[src/rtl/pipe_rr_sched_pkg.sv]
// Shared definitions for pipe_rr_sched: default sizes, the tag-width helper,
// the tag-pipe stage record and the operand-slice packing macro.
package pipe_rr_sched_pkg;

  localparam int DW_DEF       = 10;
  localparam int NREQ_DEF     = 4;
  localparam int PIPE_LAT_DEF = 3;

  // Widest tag the tag pipe carries (NREQ is at most 8).
  localparam int TAG_MAX_W = 3;

  // Bits needed to encode n distinct values, never less than one.
  function automatic int clog2_min1(input int n);
    int w;
    w = 0;
    for (int k = 0; k < 31; k++) begin
      if ((1 << w) < n) w++;
    end
    return (w < 1) ? 1 : w;
  endfunction

  // One tag-pipe stage: an operation in flight and the requester that owns it.
  typedef struct packed {
    logic                 valid;
    logic [TAG_MAX_W-1:0] tag;
  } tag_stage_t;

endpackage

// Part-select for requester i in a bus packed as NREQ slices of width w.
`define PRS_SLICE(i, w) ((i) * (w)) +: (w)

[src/rtl/pipe_rr_sched_if.sv]
// Requester/datapath bundle for pipe_rr_sched. The scheduler uses the slave
// modport; the requester/datapath environment uses the master modport.
interface pipe_rr_sched_if
  import pipe_rr_sched_pkg::*;
#(
  parameter int DW   = DW_DEF,
  parameter int NREQ = NREQ_DEF
);

  logic [NREQ-1:0]    req;
  logic [NREQ*DW-1:0] req_a;
  logic [NREQ*DW-1:0] req_b;
  logic [NREQ*DW-1:0] req_c;
  logic [NREQ*DW-1:0] req_d;
  logic [NREQ-1:0]    gnt;
  logic [DW-1:0]      pipe_a;
  logic [DW-1:0]      pipe_b;
  logic [DW-1:0]      pipe_c;
  logic [DW-1:0]      pipe_d;
  logic               pipe_valid;
  logic [DW-1:0]      pipe_f;
  logic [NREQ-1:0]    resp_valid;
  logic [DW-1:0]      resp_f;
  logic               busy;

  modport master (
    output req, req_a, req_b, req_c, req_d, pipe_f,
    input  gnt, pipe_a, pipe_b, pipe_c, pipe_d, pipe_valid, resp_valid, resp_f, busy
  );

  modport slave (
    input  req, req_a, req_b, req_c, req_d, pipe_f,
    output gnt, pipe_a, pipe_b, pipe_c, pipe_d, pipe_valid, resp_valid, resp_f, busy
  );

endinterface

[src/rtl/pipe_rr_sched_rr_arbiter.sv]
// Combinational arbiter: one-hot grant plus encoded winner index.
// Round-robin from ptr_i by default; with PIPE_RR_SCHED_FIXED_PRIO_EN defined
// the lowest-index request wins and the ptr_i port does not exist.
module rr_arbiter #(
  parameter int NREQ = 4,
  parameter int TW   = 2
) (
`ifndef PIPE_RR_SCHED_FIXED_PRIO_EN
  input  logic [TW-1:0]   ptr_i,
`endif
  input  logic [NREQ-1:0] req_i,
  output logic [NREQ-1:0] gnt_o,
  output logic [TW-1:0]   idx_o,
  output logic            any_o
);

  // Pick the first set request at or after the start index, wrapping at NREQ.
  always_comb begin
    int          start;
    int          j;
    logic [TW-1:0] jt;
    // NOTE: every variable gets a default before any branch so no latch is inferred.
    gnt_o = '0;
    idx_o = '0;
    any_o = 1'b0;
    j     = 0;
    jt    = '0;
`ifdef PIPE_RR_SCHED_FIXED_PRIO_EN
    start = 0;
`else
    start = int'(ptr_i);
`endif
    for (int k = 0; k < NREQ; k++) begin
      j = start + k;
      if (j >= NREQ) j = j - NREQ;
      jt = TW'(j);
      if (!any_o && req_i[jt]) begin
        any_o = 1'b1;
        idx_o = jt;
      end
    end
    if (any_o) gnt_o[idx_o] = 1'b1;
  end

endmodule

[src/rtl/pipe_rr_sched.sv]
// Shares one pipelined 4-operand datapath between NREQ requesters. Grants one
// request per cycle, registers its operands into the datapath, carries the
// requester tag down a shadow pipe matched to PIPE_LAT and returns each result
// to its owner. Define PIPE_RR_SCHED_FIXED_PRIO_EN for fixed-priority grants.
module pipe_rr_sched
  import pipe_rr_sched_pkg::*;
#(
  parameter int DW       = DW_DEF,
  parameter int NREQ     = NREQ_DEF,
  parameter int PIPE_LAT = PIPE_LAT_DEF,
  parameter int TW       = clog2_min1(NREQ)
) (
  input logic           clk,
  input logic           rst_n,
  pipe_rr_sched_if.slave bus
);

  logic [NREQ-1:0] gnt;
  logic [TW-1:0]   win_idx;
  logic            win_any;

  logic [DW-1:0]   pipe_a_q, pipe_b_q, pipe_c_q, pipe_d_q;
  logic            pipe_valid_q;
  tag_stage_t      tag_q [PIPE_LAT+1];
  logic [NREQ-1:0] resp_valid_q;
  logic [DW-1:0]   resp_f_q;
  logic            busy_c;

`ifndef PIPE_RR_SCHED_FIXED_PRIO_EN
  logic [TW-1:0]   ptr_q, ptr_d;
`endif

  rr_arbiter #(.NREQ(NREQ), .TW(TW)) u_arb (
`ifndef PIPE_RR_SCHED_FIXED_PRIO_EN
    .ptr_i (ptr_q),
`endif
    .req_i (bus.req),
    .gnt_o (gnt),
    .idx_o (win_idx),
    .any_o (win_any)
  );

`ifndef PIPE_RR_SCHED_FIXED_PRIO_EN
  // Move the pointer just past the winner, wrapping explicitly for non-power-of-2 NREQ.
  always_comb begin
    ptr_d = ptr_q;
    if (win_any) ptr_d = (int'(win_idx) == NREQ - 1) ? '0 : win_idx + 1'b1;
  end

  // Round-robin pointer register.
  always_ff @(posedge clk or negedge rst_n) begin
    if (!rst_n) ptr_q <= '0;
    else        ptr_q <= ptr_d;
  end
`endif

  // Launch the granted requester's operands into the datapath.
  always_ff @(posedge clk or negedge rst_n) begin
    if (!rst_n) begin
      pipe_a_q     <= '0;
      pipe_b_q     <= '0;
      pipe_c_q     <= '0;
      pipe_d_q     <= '0;
      pipe_valid_q <= 1'b0;
    end else begin
      // NOTE: non-blocking assignments so every register samples pre-edge values.
      pipe_valid_q <= win_any;
      if (win_any) begin
        pipe_a_q <= bus.req_a[`PRS_SLICE(win_idx, DW)];
        pipe_b_q <= bus.req_b[`PRS_SLICE(win_idx, DW)];
        pipe_c_q <= bus.req_c[`PRS_SLICE(win_idx, DW)];
        pipe_d_q <= bus.req_d[`PRS_SLICE(win_idx, DW)];
      end
    end
  end

  // Shift the tag pipe every cycle; stage 0 records this cycle's winner.
  always_ff @(posedge clk or negedge rst_n) begin
    if (!rst_n) begin
      // NOTE: this array is reset, unlike a data store, because clearing its valid bits is what drops in-flight operations.
      for (int s = 0; s <= PIPE_LAT; s++) tag_q[s] <= '0;
    end else begin
      tag_q[0] <= '{valid: win_any, tag: TAG_MAX_W'(win_idx)};
      for (int s = 1; s <= PIPE_LAT; s++) tag_q[s] <= tag_q[s-1];
    end
  end

  // Capture the datapath result for the owner named by the final tag stage.
  always_ff @(posedge clk or negedge rst_n) begin
    if (!rst_n) begin
      resp_valid_q <= '0;
      resp_f_q     <= '0;
    end else if (tag_q[PIPE_LAT].valid) begin
      resp_valid_q <= NREQ'(1) << tag_q[PIPE_LAT].tag;
      resp_f_q     <= bus.pipe_f;
    end else begin
      resp_valid_q <= '0;
    end
  end

  // Busy while anything is launching, in the tag pipe, or being returned.
  always_comb begin
    busy_c = pipe_valid_q | (|resp_valid_q);
    for (int s = 0; s <= PIPE_LAT; s++) busy_c = busy_c | tag_q[s].valid;
  end

  assign bus.gnt        = gnt;
  assign bus.pipe_a     = pipe_a_q;
  assign bus.pipe_b     = pipe_b_q;
  assign bus.pipe_c     = pipe_c_q;
  assign bus.pipe_d     = pipe_d_q;
  assign bus.pipe_valid = pipe_valid_q;
  assign bus.resp_valid = resp_valid_q;
  assign bus.resp_f     = resp_f_q;
  assign bus.busy       = busy_c;

endmodule

[src/flat_wrapper.sv]
// flat-port wrapper written by rule: the top's interface ports become plain ports
module pipe_rr_sched_flat import pipe_rr_sched_pkg::*;
#(
  parameter int DW       = DW_DEF,
  parameter int NREQ     = NREQ_DEF,
  parameter int PIPE_LAT = PIPE_LAT_DEF,
  parameter int TW       = clog2_min1(NREQ)
)
  (clk, rst_n, bus_req, bus_req_a, bus_req_b, bus_req_c, bus_req_d, bus_pipe_f, bus_gnt, bus_pipe_a, bus_pipe_b, bus_pipe_c, bus_pipe_d, bus_pipe_valid, bus_resp_valid, bus_resp_f, bus_busy);
  pipe_rr_sched_if #(.DW(DW), .NREQ(NREQ)) bus_i ();
  input logic clk;
  input logic rst_n;
  input wire logic [$bits(bus_i.req)-1:0] bus_req;
  input wire logic [$bits(bus_i.req_a)-1:0] bus_req_a;
  input wire logic [$bits(bus_i.req_b)-1:0] bus_req_b;
  input wire logic [$bits(bus_i.req_c)-1:0] bus_req_c;
  input wire logic [$bits(bus_i.req_d)-1:0] bus_req_d;
  input wire logic [$bits(bus_i.pipe_f)-1:0] bus_pipe_f;
  output wire logic [$bits(bus_i.gnt)-1:0] bus_gnt;
  output wire logic [$bits(bus_i.pipe_a)-1:0] bus_pipe_a;
  output wire logic [$bits(bus_i.pipe_b)-1:0] bus_pipe_b;
  output wire logic [$bits(bus_i.pipe_c)-1:0] bus_pipe_c;
  output wire logic [$bits(bus_i.pipe_d)-1:0] bus_pipe_d;
  output wire logic [$bits(bus_i.pipe_valid)-1:0] bus_pipe_valid;
  output wire logic [$bits(bus_i.resp_valid)-1:0] bus_resp_valid;
  output wire logic [$bits(bus_i.resp_f)-1:0] bus_resp_f;
  output wire logic [$bits(bus_i.busy)-1:0] bus_busy;
  assign bus_i.req = bus_req;
  assign bus_i.req_a = bus_req_a;
  assign bus_i.req_b = bus_req_b;
  assign bus_i.req_c = bus_req_c;
  assign bus_i.req_d = bus_req_d;
  assign bus_i.pipe_f = bus_pipe_f;
  assign bus_gnt = bus_i.gnt;
  assign bus_pipe_a = bus_i.pipe_a;
  assign bus_pipe_b = bus_i.pipe_b;
  assign bus_pipe_c = bus_i.pipe_c;
  assign bus_pipe_d = bus_i.pipe_d;
  assign bus_pipe_valid = bus_i.pipe_valid;
  assign bus_resp_valid = bus_i.resp_valid;
  assign bus_resp_f = bus_i.resp_f;
  assign bus_busy = bus_i.busy;
  pipe_rr_sched #(.DW(DW), .NREQ(NREQ), .PIPE_LAT(PIPE_LAT), .TW(TW)) u_core (.clk(clk), .rst_n(rst_n), .bus(bus_i));
endmodule
[config.mk]
export PLATFORM = ihp-sg13g2
export DESIGN_NAME = pipe_rr_sched_flat
export DESIGN_NICKNAME = d
export VERILOG_FILES = /design/src/rtl/pipe_rr_sched_pkg.sv /design/src/rtl/pipe_rr_sched_if.sv /design/src/rtl/pipe_rr_sched_rr_arbiter.sv /design/src/rtl/pipe_rr_sched.sv /design/src/flat_wrapper.sv
export SDC_FILE = /design/constraint.sdc
export NUM_CORES = 1
export LEC_CHECK = 0
export ABC_AREA = 1
export BUFFER_PORTS_ARGS = -buffer_cell sg13g2_buf_2
export CAP_MARGIN = 10
export CORE_MARGIN = 20
export CORE_UTILIZATION = 40
export DETAILED_ROUTE_END_ITERATION = 12
export MAX_ROUTING_LAYER = Metal4
export PLACE_DENSITY = 0.69
export SYNTH_ARGS = -nofsm -noshare
export SYNTH_HDL_FRONTEND = slang
export SYNTH_SLANG_ARGS = --single-unit
[constraint.sdc]
create_clock -name clk -period 3.5 [get_ports clk]
set_input_delay 0.175 -clock clk [delete_from_list [all_inputs] [get_ports clk]]
set_output_delay 0.175 -clock clk [all_outputs]
set_load 0.02 [all_outputs]
==> Flow_metrics.wiki, run 1 <==
{| class="wikitable"
! Metric !! Value
|-
| Hold buffer count at cts || 0
|-
| Most common library cells after synthesis || 100 x sg13g2_nand2_1, 99 x sg13g2_nand3_1, 69 x sg13g2_nor2_1, 68 x sg13g2_dfrbpq_1, 44 x sg13g2_nor3_1
|-
| Total gr overflow || 0
|-
| Outcome || complete, but fails checks
|-
| Post-Synthesis Net Count || 747
|-
| Inserted tap cell count || 0
|-
| Pin slew with the least headroom to its limit || 359 ps
|-
| Synth warn || 1
|-
| Initial antenna violation count || 0
|-
| Vertical extent of the die || approximately 180 µm
|-
| TritonCTS Buffers || 17
|-
| Number of buffers added for setup after CTS || 0
|-
| Post-detailed-placement half-perimeter wirelength || 19500 µm
|-
| Count of antenna diodes in the layout || 0
|-
| Startpoint types || flop
|-
| CORE AREA || 0.0193 mm²
|-
| Flop and latch count out of synthesis || slightly below 70
|-
| DRT iter0 DRCs || 289
|-
| Violated checks || fanout limit
|-
| Clock network latency to the later pin of the worst-skew pair || ~290 ps
|-
| H-tree depth || 4
|-
| Via count || 4661
|-
| Hold Worst Slack || 83.4 ps
|-
| Critical Path Sink Type || output port
|-
| Placement-stage worst setup slack || 1200 ps
|-
| Tightest Hold Check Type || input pin to flop
|-
| Number of pins with negative max-slew slack in the final report || 0
|-
| Final core utilization || 0.561
|-
| Cells resized by post-CTS repair || 0
|-
| Critical Path RT || 3320 ps
|-
| Finish-stage setup viols || 0
|-
| Library cells used by synthesis || 27
|-
| Average detailed-routed wire length per instance || around 27 µm
|-
| Clock tree from TritonCTS || done
|-
| Row count || 36
|-
| Number of buffers on the longest clock path || 2
|-
| Final Wtd Congestion || 0.763
|-
| Largest net degree at the start of global routing || 17
|-
| Vias per Instance || 5.45
|-
| Max_slew headroom || 0.857
|-
| Syn Inst Count || 571
|-
| DRC errors left || 0
|-
| Number of max-fanout violations in the final report || 1
|-
| Total wirelength of the detailed-routed design || 23000 µm
|-
| Maximum capacitance violations || 0
|-
| Ratio of final minimum period to clock period || 0.680
|-
| Setup Total Neg Slack || 0 ps
|-
| Setup repair after global routing missed its margin || false
|-
| Clock edge transition at the registers on the reported setup and hold paths || 30 ps
|-
| Worst-path fanout max || 8
|-
| Root buf cell || sg13g2_buf_8
|-
| Hold violation total from the final report || 0
|-
| Area delta synth->final || 34.1%
|-
| Clk sink count || a little under 70
|-
| Most frequent cell after synthesis || sg13g2_nand2_1
|-
| First-pass GRT wire length || 34500 µm
|-
| Net count of the finished layout || 1022
|-
| Final min period || approximately 2400 ps
|-
| Register area share after synthesis || 0.413
|-
| Post-route clock skew || ~8 ps
|-
| Area leader, netlist || sg13g2_dfrbpq_1
|-
| Top achievable clock speed || approximately 420 MHz
|-
| Synth area leaders || sg13g2_dfrbpq_1 41%, sg13g2_nand3_1 11%, sg13g2_nand2_1 9.0%
|-
| Initial core utilization || 0.418
|-
| Remaining antenna violation count after routing || 0
|-
| Area share of the largest cell type after synthesis || 0.413
|-
| Flip-flop cell with the highest count after synthesis || sg13g2_dfrbpq_1
|-
| Global router's overall resource usage || 0.128
|-
| Critical path arrival || 2210 ps
|-
| Number of top-level pins || 236
|-
| Number of search-and-repair iterations in the first detailed-routing pass || 5
|-
| Via count of the first global-routing pass || 4941
|-
| Die Outline Area || 0.0331 mm²
|-
| X dimension of the die || 182 µm
|-
| Port Buffer Count || 235
|-
| Netlist area before placement || 0.00806 mm²
|-
| Fraction of layout cells with a size suffix above 1 || 0.379
|-
| Classification of the worst setup path || flop to output port
|-
| Mapped Avg Cell Area || about 14 µm²
|-
| Setup ws final || 1120 ps
|}
==> path summary, 6_finish.rpt <==
path / start / end / slack (ps) / cells after the start
max: u_core.ptr_q[0]$_DFFE_PN0P_ / bus_gnt[3] / 1120 / 13
min: bus_pipe_f[2] / u_core.bus.resp_f[2]$_DFFE_PN0P_ / 80 / 2
max reg2reg: u_core.ptr_q[0]$_DFFE_PN0P_ / u_core.bus.pipe_a[4]$_DFFE_PN0P_ / 1170 / 15
min reg2reg: u_core.tag_q[5]$_DFF_PN0_ / u_core.tag_q[1]$_DFF_PN0_ / 190 / 0
max in group asynchronous: rst_n / u_core.bus.resp_valid[0]$_DFF_PN0_ / 2650 / 4
min in group asynchronous: rst_n / u_core.bus.pipe_c[7]$_DFFE_PN0P_ / 110 / 1
==> sequential cells by signal, summed over array words and instances (netlist names) <==
name and flops:
u_core.bus.pipe_valid 1, u_core.ptr_q 2, u_core.bus.resp_valid 4, u_core.bus.pipe_a 10, u_core.bus.pipe_b 10, u_core.bus.pipe_d 10
u_core.bus.pipe_c 10, u_core.bus.resp_f 10, u_core.tag_q 11
==> per-layer routing <==
| metal | GRT usage | vias up | wire, µm |
|---|---|---|---|
| Metal5 | - | - | 0 |
| Metal3 | 0.147 | 120 | 10300 |
| Metal4 | 0.00189 | 0 | 681 |
| Metal2 | 0.230 | 2073 | 12000 |
| Metal1 | - | 2468 | - |
==> per-stage QoR <==
| stage | instances | area [µm²] |
|---|---|---|
| 2_1_floorplan | 571 | 8060 |
| 3_3_place_gp | 827 | 9990 |
| 3_5_place_dp | 827 | 9990 |
| 4_1_cts | 856 | 10800 |
| 5_1_grt | 856 | 10800 |
| 6_report | 856 | 10800 |
==> logic make-up (layout without fill, tap and decap cells) <==
kind of cell	after synthesis	after routing	synth area share
AO/OA/AOI/OAI	15	15	0.0203
AND/OR/NAND/NOR	401	401	0.436
flip-flops	68	68	0.413
buffers and inverters	75	360	0.104
XOR/XNOR	2	2	0.00360
multiplexers	10	10	0.0225
==> layout make-up <==
class / instances / area (µm²)
Fill cell: 1104 / 8460
Multi-Input combinational cell: 428 / 3890
Sequential cell: 68 / 3330
Timing Repair Buffer: 296 / 2570
Clock buffer: 17 / 749
Inverter: 35 / 198
Clock inverter: 12 / 65.3
==> worst max-delay path, stage by stage, from the launching register on <==
cell and delay (ps):
sg13g2_dfrbpq_1 260, sg13g2_buf_1 180, sg13g2_nand2_1 90, sg13g2_nand2_2 70, sg13g2_nand2_1 100, sg13g2_nand2_2 70
sg13g2_nand2_1 90, sg13g2_nand3_1 70, sg13g2_nand2_2 70, sg13g2_buf_1 160, sg13g2_nor2_2 110, sg13g2_buf_1 270
sg13g2_buf_1 230, sg13g2_buf_2 150
==> layout by cell type, fill, tap and decap left out <==
cell type / n
sg13g2_buf_2: 235
sg13g2_nand2_1: 100
sg13g2_nand3_1: 99
sg13g2_nor2_1: 69
sg13g2_dfrbpq_1: 68
sg13g2_buf_1: 61
sg13g2_inv_1: 45
sg13g2_nor3_1: 44
sg13g2_nor2_2: 24
sg13g2_nand2_2: 21
sg13g2_buf_16: 16
sg13g2_nor2b_1: 15
sg13g2_nor2b_2: 14
sg13g2_mux2_1: 10
sg13g2_a21oi_1: 8
sg13g2_nand2b_1: 6
sg13g2_nor3_2: 6
sg13g2_a21oi_2: 5
sg13g2_nor4_1: 2
sg13g2_o21ai_1: 2
sg13g2_inv_4: 1
sg13g2_xor2_1: 1
sg13g2_xnor2_1: 1
sg13g2_nand4_1: 1
sg13g2_inv_2: 1
sg13g2_buf_8: 1
Power of run 1 is not shown: default switching activity piles up to over one toggle a cycle in this logic, so the estimate is an artifact.
==> inputs of run 2 (changes only) <==
ABC_AREA = 0   (was 1)
PLACE_DENSITY = 0.7   (was 0.69)
clock period = 2.3 ns   (was 3.5 ns; I/O delays follow)
==> Flow_metrics.wiki, run 2 <==
{| class="wikitable"
! Metric !! Value
|-
| Main combinational cell family by area after synthesis || compound AO/OA/AOI/OAI gates
|-
| Worst setup slack for register-to-register paths || 790 ps
|-
| H-tree depth || 4
|-
| First-pass GRT wire length || 34400 µm
|-
| Worst-path fanout max || 8
|-
| Global router's overall resource usage || 0.134
|-
| Start point of the critical path || u_core.ptr_q[1]$_DFFE_PN0P_
|-
| Critical Path Sink Type || output port
|-
| Top achievable clock speed || 591 MHz
|-
| Metal4 routed wirelength || 828 µm
|-
| Pwr dens || 482 mW/mm²
|-
| Top reg by flops || u_core.tag_q
|-
| Clock network latency to the later pin of the worst-skew pair || 290 ps
|-
| Fraction of layout cells with a size suffix above 1 || 0.324
|-
| Hold violation total from the final report || 0
|-
| Max VDD drop || between 0.01 and 0.015 V
|-
| Total gr overflow || 0
|-
| DRT iter0 DRCs || 275
|-
| Number of pins with negative max-slew slack in the final report || 0
|-
| TritonCTS Buffers || 17
|-
| Synth warn || 1
|-
| Register area share after synthesis || 0.431
|-
| Flop and latch count out of synthesis || 68
|-
| Vertical extent of the die || 179 µm
|-
| CORE AREA || 0.0189 mm²
|-
| Post-route clock skew || 12.3 ps
|-
| X dimension of the die || 179 µm
|-
| Syn Inst Count || between 500 and 600
|-
| Outcome || complete, but fails checks
|-
| Leak pwr || slightly below 0.6 µW
|-
| Initial core utilization || 0.409
|-
| Inserted tap cell count || 0
|-
| Hold Worst Slack || roughly 18 ps
|-
| Flip-flop cell with the highest count after synthesis || sg13g2_dfrbpq_1
|-
| Commonest cells after routing, fill and taps aside || 235 x sg13g2_buf_2, 83 x sg13g2_a21oi_1, 69 x sg13g2_buf_1, 68 x sg13g2_dfrbpq_1, 62 x sg13g2_nor2_1
|-
| Violated checks || fanout limit
|-
| Number of buffers on the longest clock path || 2
|-
| Number of max-fanout violations in the final report || 1
|-
| Netlist area before placement || 0.00772 mm²
|-
| Initial antenna violation count || 0
|-
| Area leader, netlist || sg13g2_dfrbpq_1
|-
| Cells resized by post-CTS repair || 0
|-
| Via count || 4565
|-
| Synthesized-area fraction occupied by ao, oa, aoi and oai cells || 0.228
|-
| Number of search-and-repair iterations in the first detailed-routing pass || 4
|-
| Flip-flop count of the largest register after layout || 11
|-
| Pin slew with the least headroom to its limit || 543 ps
|-
| Remaining antenna violation count after routing || 0
|-
| Number of top-level pins || 236
|-
| Largest net degree at the start of global routing || 17
|-
| Clk sink count || just under 70
|-
| Metal2 WL || between 10000 and 15000 µm
|-
| Mapped Avg Cell Area || approximately 15 µm²
|-
| Most common library cells after synthesis || 83 x sg13g2_a21oi_1, 68 x sg13g2_dfrbpq_1, 62 x sg13g2_nor2_1, 45 x sg13g2_o21ai_1, 30 x sg13g2_mux2_1
|-
| Xor/xnor share of the synthesized area || 0
|-
| Vias per Instance || 5.80
|-
| Beginning of the worst hold path || bus_pipe_f[3]
|-
| Critical path arrival || 1580 ps
|-
| Max_slew headroom || 0.783
|-
| GR Metal2 Demand/Resource || 0.244
|-
| Clock tree from TritonCTS || done
|-
| Post-Synthesis Net Count || 679
|-
| Root buf cell || sg13g2_buf_8
|-
| Row count || 36
|-
| Final Wtd Congestion || 0.700
|-
| Setup repair after global routing missed its margin || false
|-
| Startpoint types || flop
|-
| Finish-stage setup viols || 0
|-
| DRC errors left || 0
|-
| Leading cell type in the layout, fill and taps excluded || sg13g2_buf_2
|-
| Port Buffer Count || 235
|-
| Clock edge transition at the registers on the reported setup and hold paths || approximately 30 ps
|-
| Layout fillers || 1042
|-
| Net count of the finished layout || 953
|-
| Critical register-to-register path startpoint || u_core.ptr_q[1]$_DFFE_PN0P_
|-
| Synth area leaders || sg13g2_dfrbpq_1 43%, sg13g2_a21oi_1 9.8%, sg13g2_mux2_1 7.1%
|-
| Most congested layer reported by global routing || Metal2
|-
| Via count of the first global-routing pass || 4914
|-
| Count of antenna diodes in the layout || 0
|-
| Die Outline Area || 0.0320 mm²
|-
| Most frequent cell after synthesis || sg13g2_a21oi_1
|-
| Library cells used by synthesis || 26
|-
| Metal3 routed WL || approximately 10000 µm
|-
| Critical Path RT || 2180 ps
|-
| Average detailed-routed wire length per instance || approximately 30 µm
|-
| Total wirelength of the detailed-routed design || 23200 µm
|-
| Maximum capacitance violations || 0
|-
| Metal3 Resource Use GR || 0.150
|-
| Area share of the largest cell type after synthesis || 0.431
|-
| Ratio of final minimum period to clock period || 0.736
|-
| Post-detailed-placement half-perimeter wirelength || 19300 µm
|-
| Metal4 track demand over resource in global routing || 0.00329
|-
| Setup Total Neg Slack || 0 ps
|-
| Multiplexer fraction of the synthesized cell area || 0.0705
|-
| Area delta synth->final || 38.5%
|-
| Final min period || 1690 ps
|-
| Simple-Gate Fraction of Synth Area || 0.177
|-
| Tightest Hold Check Type || input pin to flop
|-
| Classification of the worst setup path || flop to output port
|}
## run 2: cell count changes in the layout (fill, tap and decap cells not counted), sizes merged, moves of 21 or more
| cell | delta |
|---|---|
| nand3 | -99 |
| nand2 | -97 |
| a21oi | +70 |
| nor3 | -48 |
| o21ai | +43 |
| nor2 | -30 |
| a221oi | +23 |
| and3 | +22 |
| nor2b | -22 |
| a21o | +21 |
## run 2: final timing paths
path,endpoint,cells past startpoint
setup / recovery,bus_gnt[0],7
max in group asynchronous,u_core.bus.pipe_b[5]$_DFFE_PN0P_,4
hold / removal,u_core.bus.resp_f[3]$_DFFE_PN0P_,2
min in group asynchronous,u_core.bus.resp_valid[1]$_DFF_PN0_,1
setup reg to reg,u_core.bus.pipe_c[2]$_DFFE_PN0P_,8
hold reg to reg,u_core.tag_q[5]$_DFF_PN0_,0
## run 2: logic make-up after synthesis
kind of cell | count (synthesis)
compound gates | 172
buf+inv | 84
flops | 68
mux | 30
simple gates | 149
## run 2: critical path: stages (launching register included)
cell             delay (ps)
sg13g2_dfrbpq_1         200
sg13g2_buf_1            160
sg13g2_nand2_1          100
sg13g2_o21ai_1          120
sg13g2_a21o_1           250
sg13g2_buf_1            220
sg13g2_and2_1           130
sg13g2_buf_2            100
## run 2: report_power, final
part           total (µW)  internal [µW]  switching (µW)
sequential           2170           2060             112
clock                1510           1050             456
combinational        1470            661             811
total                5160           3780            1380
## run 2: area by class of cell
class	instances	area, µm²	share of cell area
multi-input combinational	351	3670	0.343
clock inverter	12	65.3	0.00611
sequential	68	3330	0.312
inverter	31	176	0.0165
timing repair buffer	308	2700	0.252
clock buffer	17	749	0.0701
## run 2: what timing repair did
item / in CTS / in global routing
hold buffers: 2 / 2
hold endpoints to repair: 2 / 2
setup buffers: 0 / 0
## run 2: routing by layer
metal	vias to the layer above	part of all wire
Metal3	126	0.44
Metal4	0	0.036
Metal1	2367	-
Metal5	-	0
Metal2	2072	0.53
## run 2: metrics by stage
step                      worst slack, ps   util  cells  power [µW]  instance area (µm²)
after floorplan                      1140      -    503        3170                 7720
after detailed placement              570  0.520    754        3670                 9810
after CTS                             585  0.565    785        5190                10700
final                                 608  0.566    787        5160                10700
after global placement                726  0.520    754        3630                 9810
after global routing                  466  0.566    787        5390                10700
Power figures use the tool's default switching activity.
==> inputs of run 3 (changes only) <==
ABC_AREA = 1   (was 0)
PLACE_DENSITY = 0.69   (was 0.7)
clock period = 1.7 ns   (was 2.3 ns; I/O delays follow)
==> Flow_metrics.wiki, run 3 (synthesis gave the netlist of run 1 again) <==
{| class="wikitable"
! Metric !! Value
|-
| CORE AREA || 0.0193 mm²
|-
| Pin slew with the least headroom to its limit || between 200 and 300 ps
|-
| Number of top-level pins || 236
|-
| Largest net degree at the start of global routing || 17
|-
| Slowest cell delay on critical path || 240 ps
|-
| Global router's overall resource usage || 0.136
|-
| Max_slew headroom || 0.900
|-
| Tightest Hold Check Type || input pin to flop
|-
| Outcome || complete, but fails checks
|-
| Area delta synth->final || 44.4%
|-
| Post-detailed-placement half-perimeter wirelength || 19800 µm
|-
| Setup ws final || 65.0 ps
|-
| Hold violation total from the final report || 0
|-
| Critical path arrival || 1790 ps
|-
| Flip-flop count of the largest register after layout || 11
|-
| Classification of the worst setup path || flop to flop
|-
| Fraction of layout cells with a size suffix above 1 || 0.416
|-
| H-tree depth || 4
|-
| Count of antenna diodes in the layout || 0
|-
| First-pass GRT wire length || 36500 µm
|-
| Finish-stage setup viols || 0
|-
| Number of search-and-repair iterations in the first detailed-routing pass || 4
|-
| Net count of the finished layout || 1073
|-
| Row count || 36
|-
| Worst-path fanout max || 8
|-
| Number of pins with negative max-slew slack in the final report || 0
|-
| Maximum capacitance violations || 0
|-
| Average detailed-routed wire length per instance || 27.1 µm
|-
| Commonest cells after routing, fill and taps aside || 252 x sg13g2_buf_2, 99 x sg13g2_nand3_1, 93 x sg13g2_nand2_1, 67 x sg13g2_dfrbpq_1
|-
| Inserted tap cell count || 0
|-
| Count of buffer and inverter cells on the critical path || 6
|-
| Vias per Instance || 5.41
|-
| Clk sink count || 68
|-
| Ordered list of cells on the worst path || buf_8 -> nand2_1 -> nand2_1 -> nor2_2 -> nor2_2 -> nand2_1 -> nor2_2 -> inv_2 -> nand2_2 -> buf_1 -> buf_8 -> buf_4 -> buf_1 -> nand3_1 -> nand2_2 -> nor3_2 -> nor2_1
|-
| DRC errors left || 0
|-
| Number of max-fanout violations in the final report || 1
|-
| Clock tree from TritonCTS || done
|-
| Ratio of final minimum period to clock period || 0.962
|-
| Via count of the first global-routing pass || 5157
|-
| X dimension of the die || 182 µm
|-
| CP max stage cell || sg13g2_dfrbpq_2
|-
| Placement-stage worst setup slack || 2.37 ps
|-
| Top reg by flops || u_core.tag_q
|-
| Remaining antenna violation count after routing || 0
|-
| Critical Path RT || approximately 1900 ps
|-
| Post-route clock skew || 5.80 ps
|-
| Initial core utilization || 0.418
|-
| Clock network latency to the later pin of the worst-skew pair || 290 ps
|-
| DRT iter0 DRCs || 313
|-
| Total gr overflow || 0
|-
| Final min period || 1630 ps
|-
| Critical Path Sink Type || flop
|-
| Setup repair after global routing missed its margin || true
|-
| TritonCTS Buffers || 17
|-
| Number of buffers on the longest clock path || 2
|-
| Final Wtd Congestion || about 0.77
|-
| Worst path top cell family by delay || simple AND/OR/NAND/NOR gates
|-
| Hold Worst Slack || between 60 and 70 ps
|-
| Total wirelength of the detailed-routed design || 24600 µm
|-
| Via count || 4910
|-
| Initial antenna violation count || 0
|-
| Clock edge transition at the registers on the reported setup and hold paths || 30 ps
|-
| Violated checks || fanout limit
|-
| Root buf cell || sg13g2_buf_8
|-
| Startpoint types || flop
|-
| Top achievable clock speed || 612 MHz
|-
| Die Outline Area || about 0.033 mm²
|-
| Leading cell type in the layout, fill and taps excluded || sg13g2_buf_2
|-
| Port Buffer Count || about 240
|-
| Vertical extent of the die || 182 µm
|}
run 3: area by class of cell:
type / count / area [µm²]
clock buffers: 17 / 749
clock inverters: 12 / 65.3
fillers: 1030 / 7630
inverters: 35 / 198
multi-input cells: 428 / 3960
flip-flops and latches: 68 / 3330
repair buffers: 347 / 3340
run 3: final timing paths:
check | endpoint | cells past startpoint | slack (ps) | start
max in group asynchronous | u_core.bus.pipe_valid$_DFF_PN0_ | 3 | 1160 | rst_n
worst max-delay path | u_core.bus.pipe_d[7]$_DFFE_PN0P_ | 17 | 70 | u_core.ptr_q[0]$_DFFE_PN0P_
worst min-delay path | u_core.bus.pipe_a[5]$_DFFE_PN0P_ | 5 | 70 | bus_req_a[35]
min in group asynchronous | u_core.bus.pipe_c[4]$_DFFE_PN0P_ | 2 | 190 | rst_n
worst min register to register | u_core.tag_q[8]$_DFF_PN0_ | 0 | 190 | u_core.tag_q[12]$_DFF_PN0_
worst max register to register | u_core.bus.pipe_d[7]$_DFFE_PN0P_ | 17 | 70 | u_core.ptr_q[0]$_DFFE_PN0P_
run 3: stage by stage:
stage / utilization / setup TNS, ps / std cells / instance area [µm²]
after detailed placement: 0.538 / 0 / 849 / 10400
after CTS: 0.592 / 0 / 891 / 11400
after global placement: 0.538 / 0 / 849 / 10400
after floorplan: - / 0 / 571 / 8060
after global routing: 0.604 / -403 / 907 / 11600
final: 0.604 / 0 / 907 / 11600
run 3: what timing repair did:
action	CTS	global route
gates resized for setup	6	26
setup buffers	3	17
pin swaps	0	10
hold buffers	10	0
cloned	0	0
endpoints found under the setup margin	3	32
hold endpoints to repair	10	0
run 3: worst reg2reg max path, stage by stage, from the launching register on:
cell and delay [ps]:
sg13g2_dfrbpq_2 240, sg13g2_buf_8 110, sg13g2_nand2_1 50, sg13g2_nand2_1 70, sg13g2_nor2_2 50, sg13g2_nor2_2 90
sg13g2_nand2_1 80, sg13g2_nor2_2 90, sg13g2_inv_2 40, sg13g2_nand2_2 50, sg13g2_buf_1 90, sg13g2_buf_8 90
sg13g2_buf_4 100, sg13g2_buf_1 90, sg13g2_nand3_1 110, sg13g2_nand2_2 60, sg13g2_nor3_2 40, sg13g2_nor2_1 60
run 3: per-layer routing:
| metal | track usage | vias up | share of wire | wire length, µm |
|---|---|---|---|---|
| Metal3 | 0.153 | 139 | 0.43 | 10600 |
| Metal4 | 0.00189 | 0 | 0.031 | 766 |
| Metal2 | 0.249 | 2200 | 0.54 | 13200 |
| Metal1 | - | 2571 | - | - |
| Metal5 | - | - | 0 | 0 |
Power of run 3 is left out for the same reason.
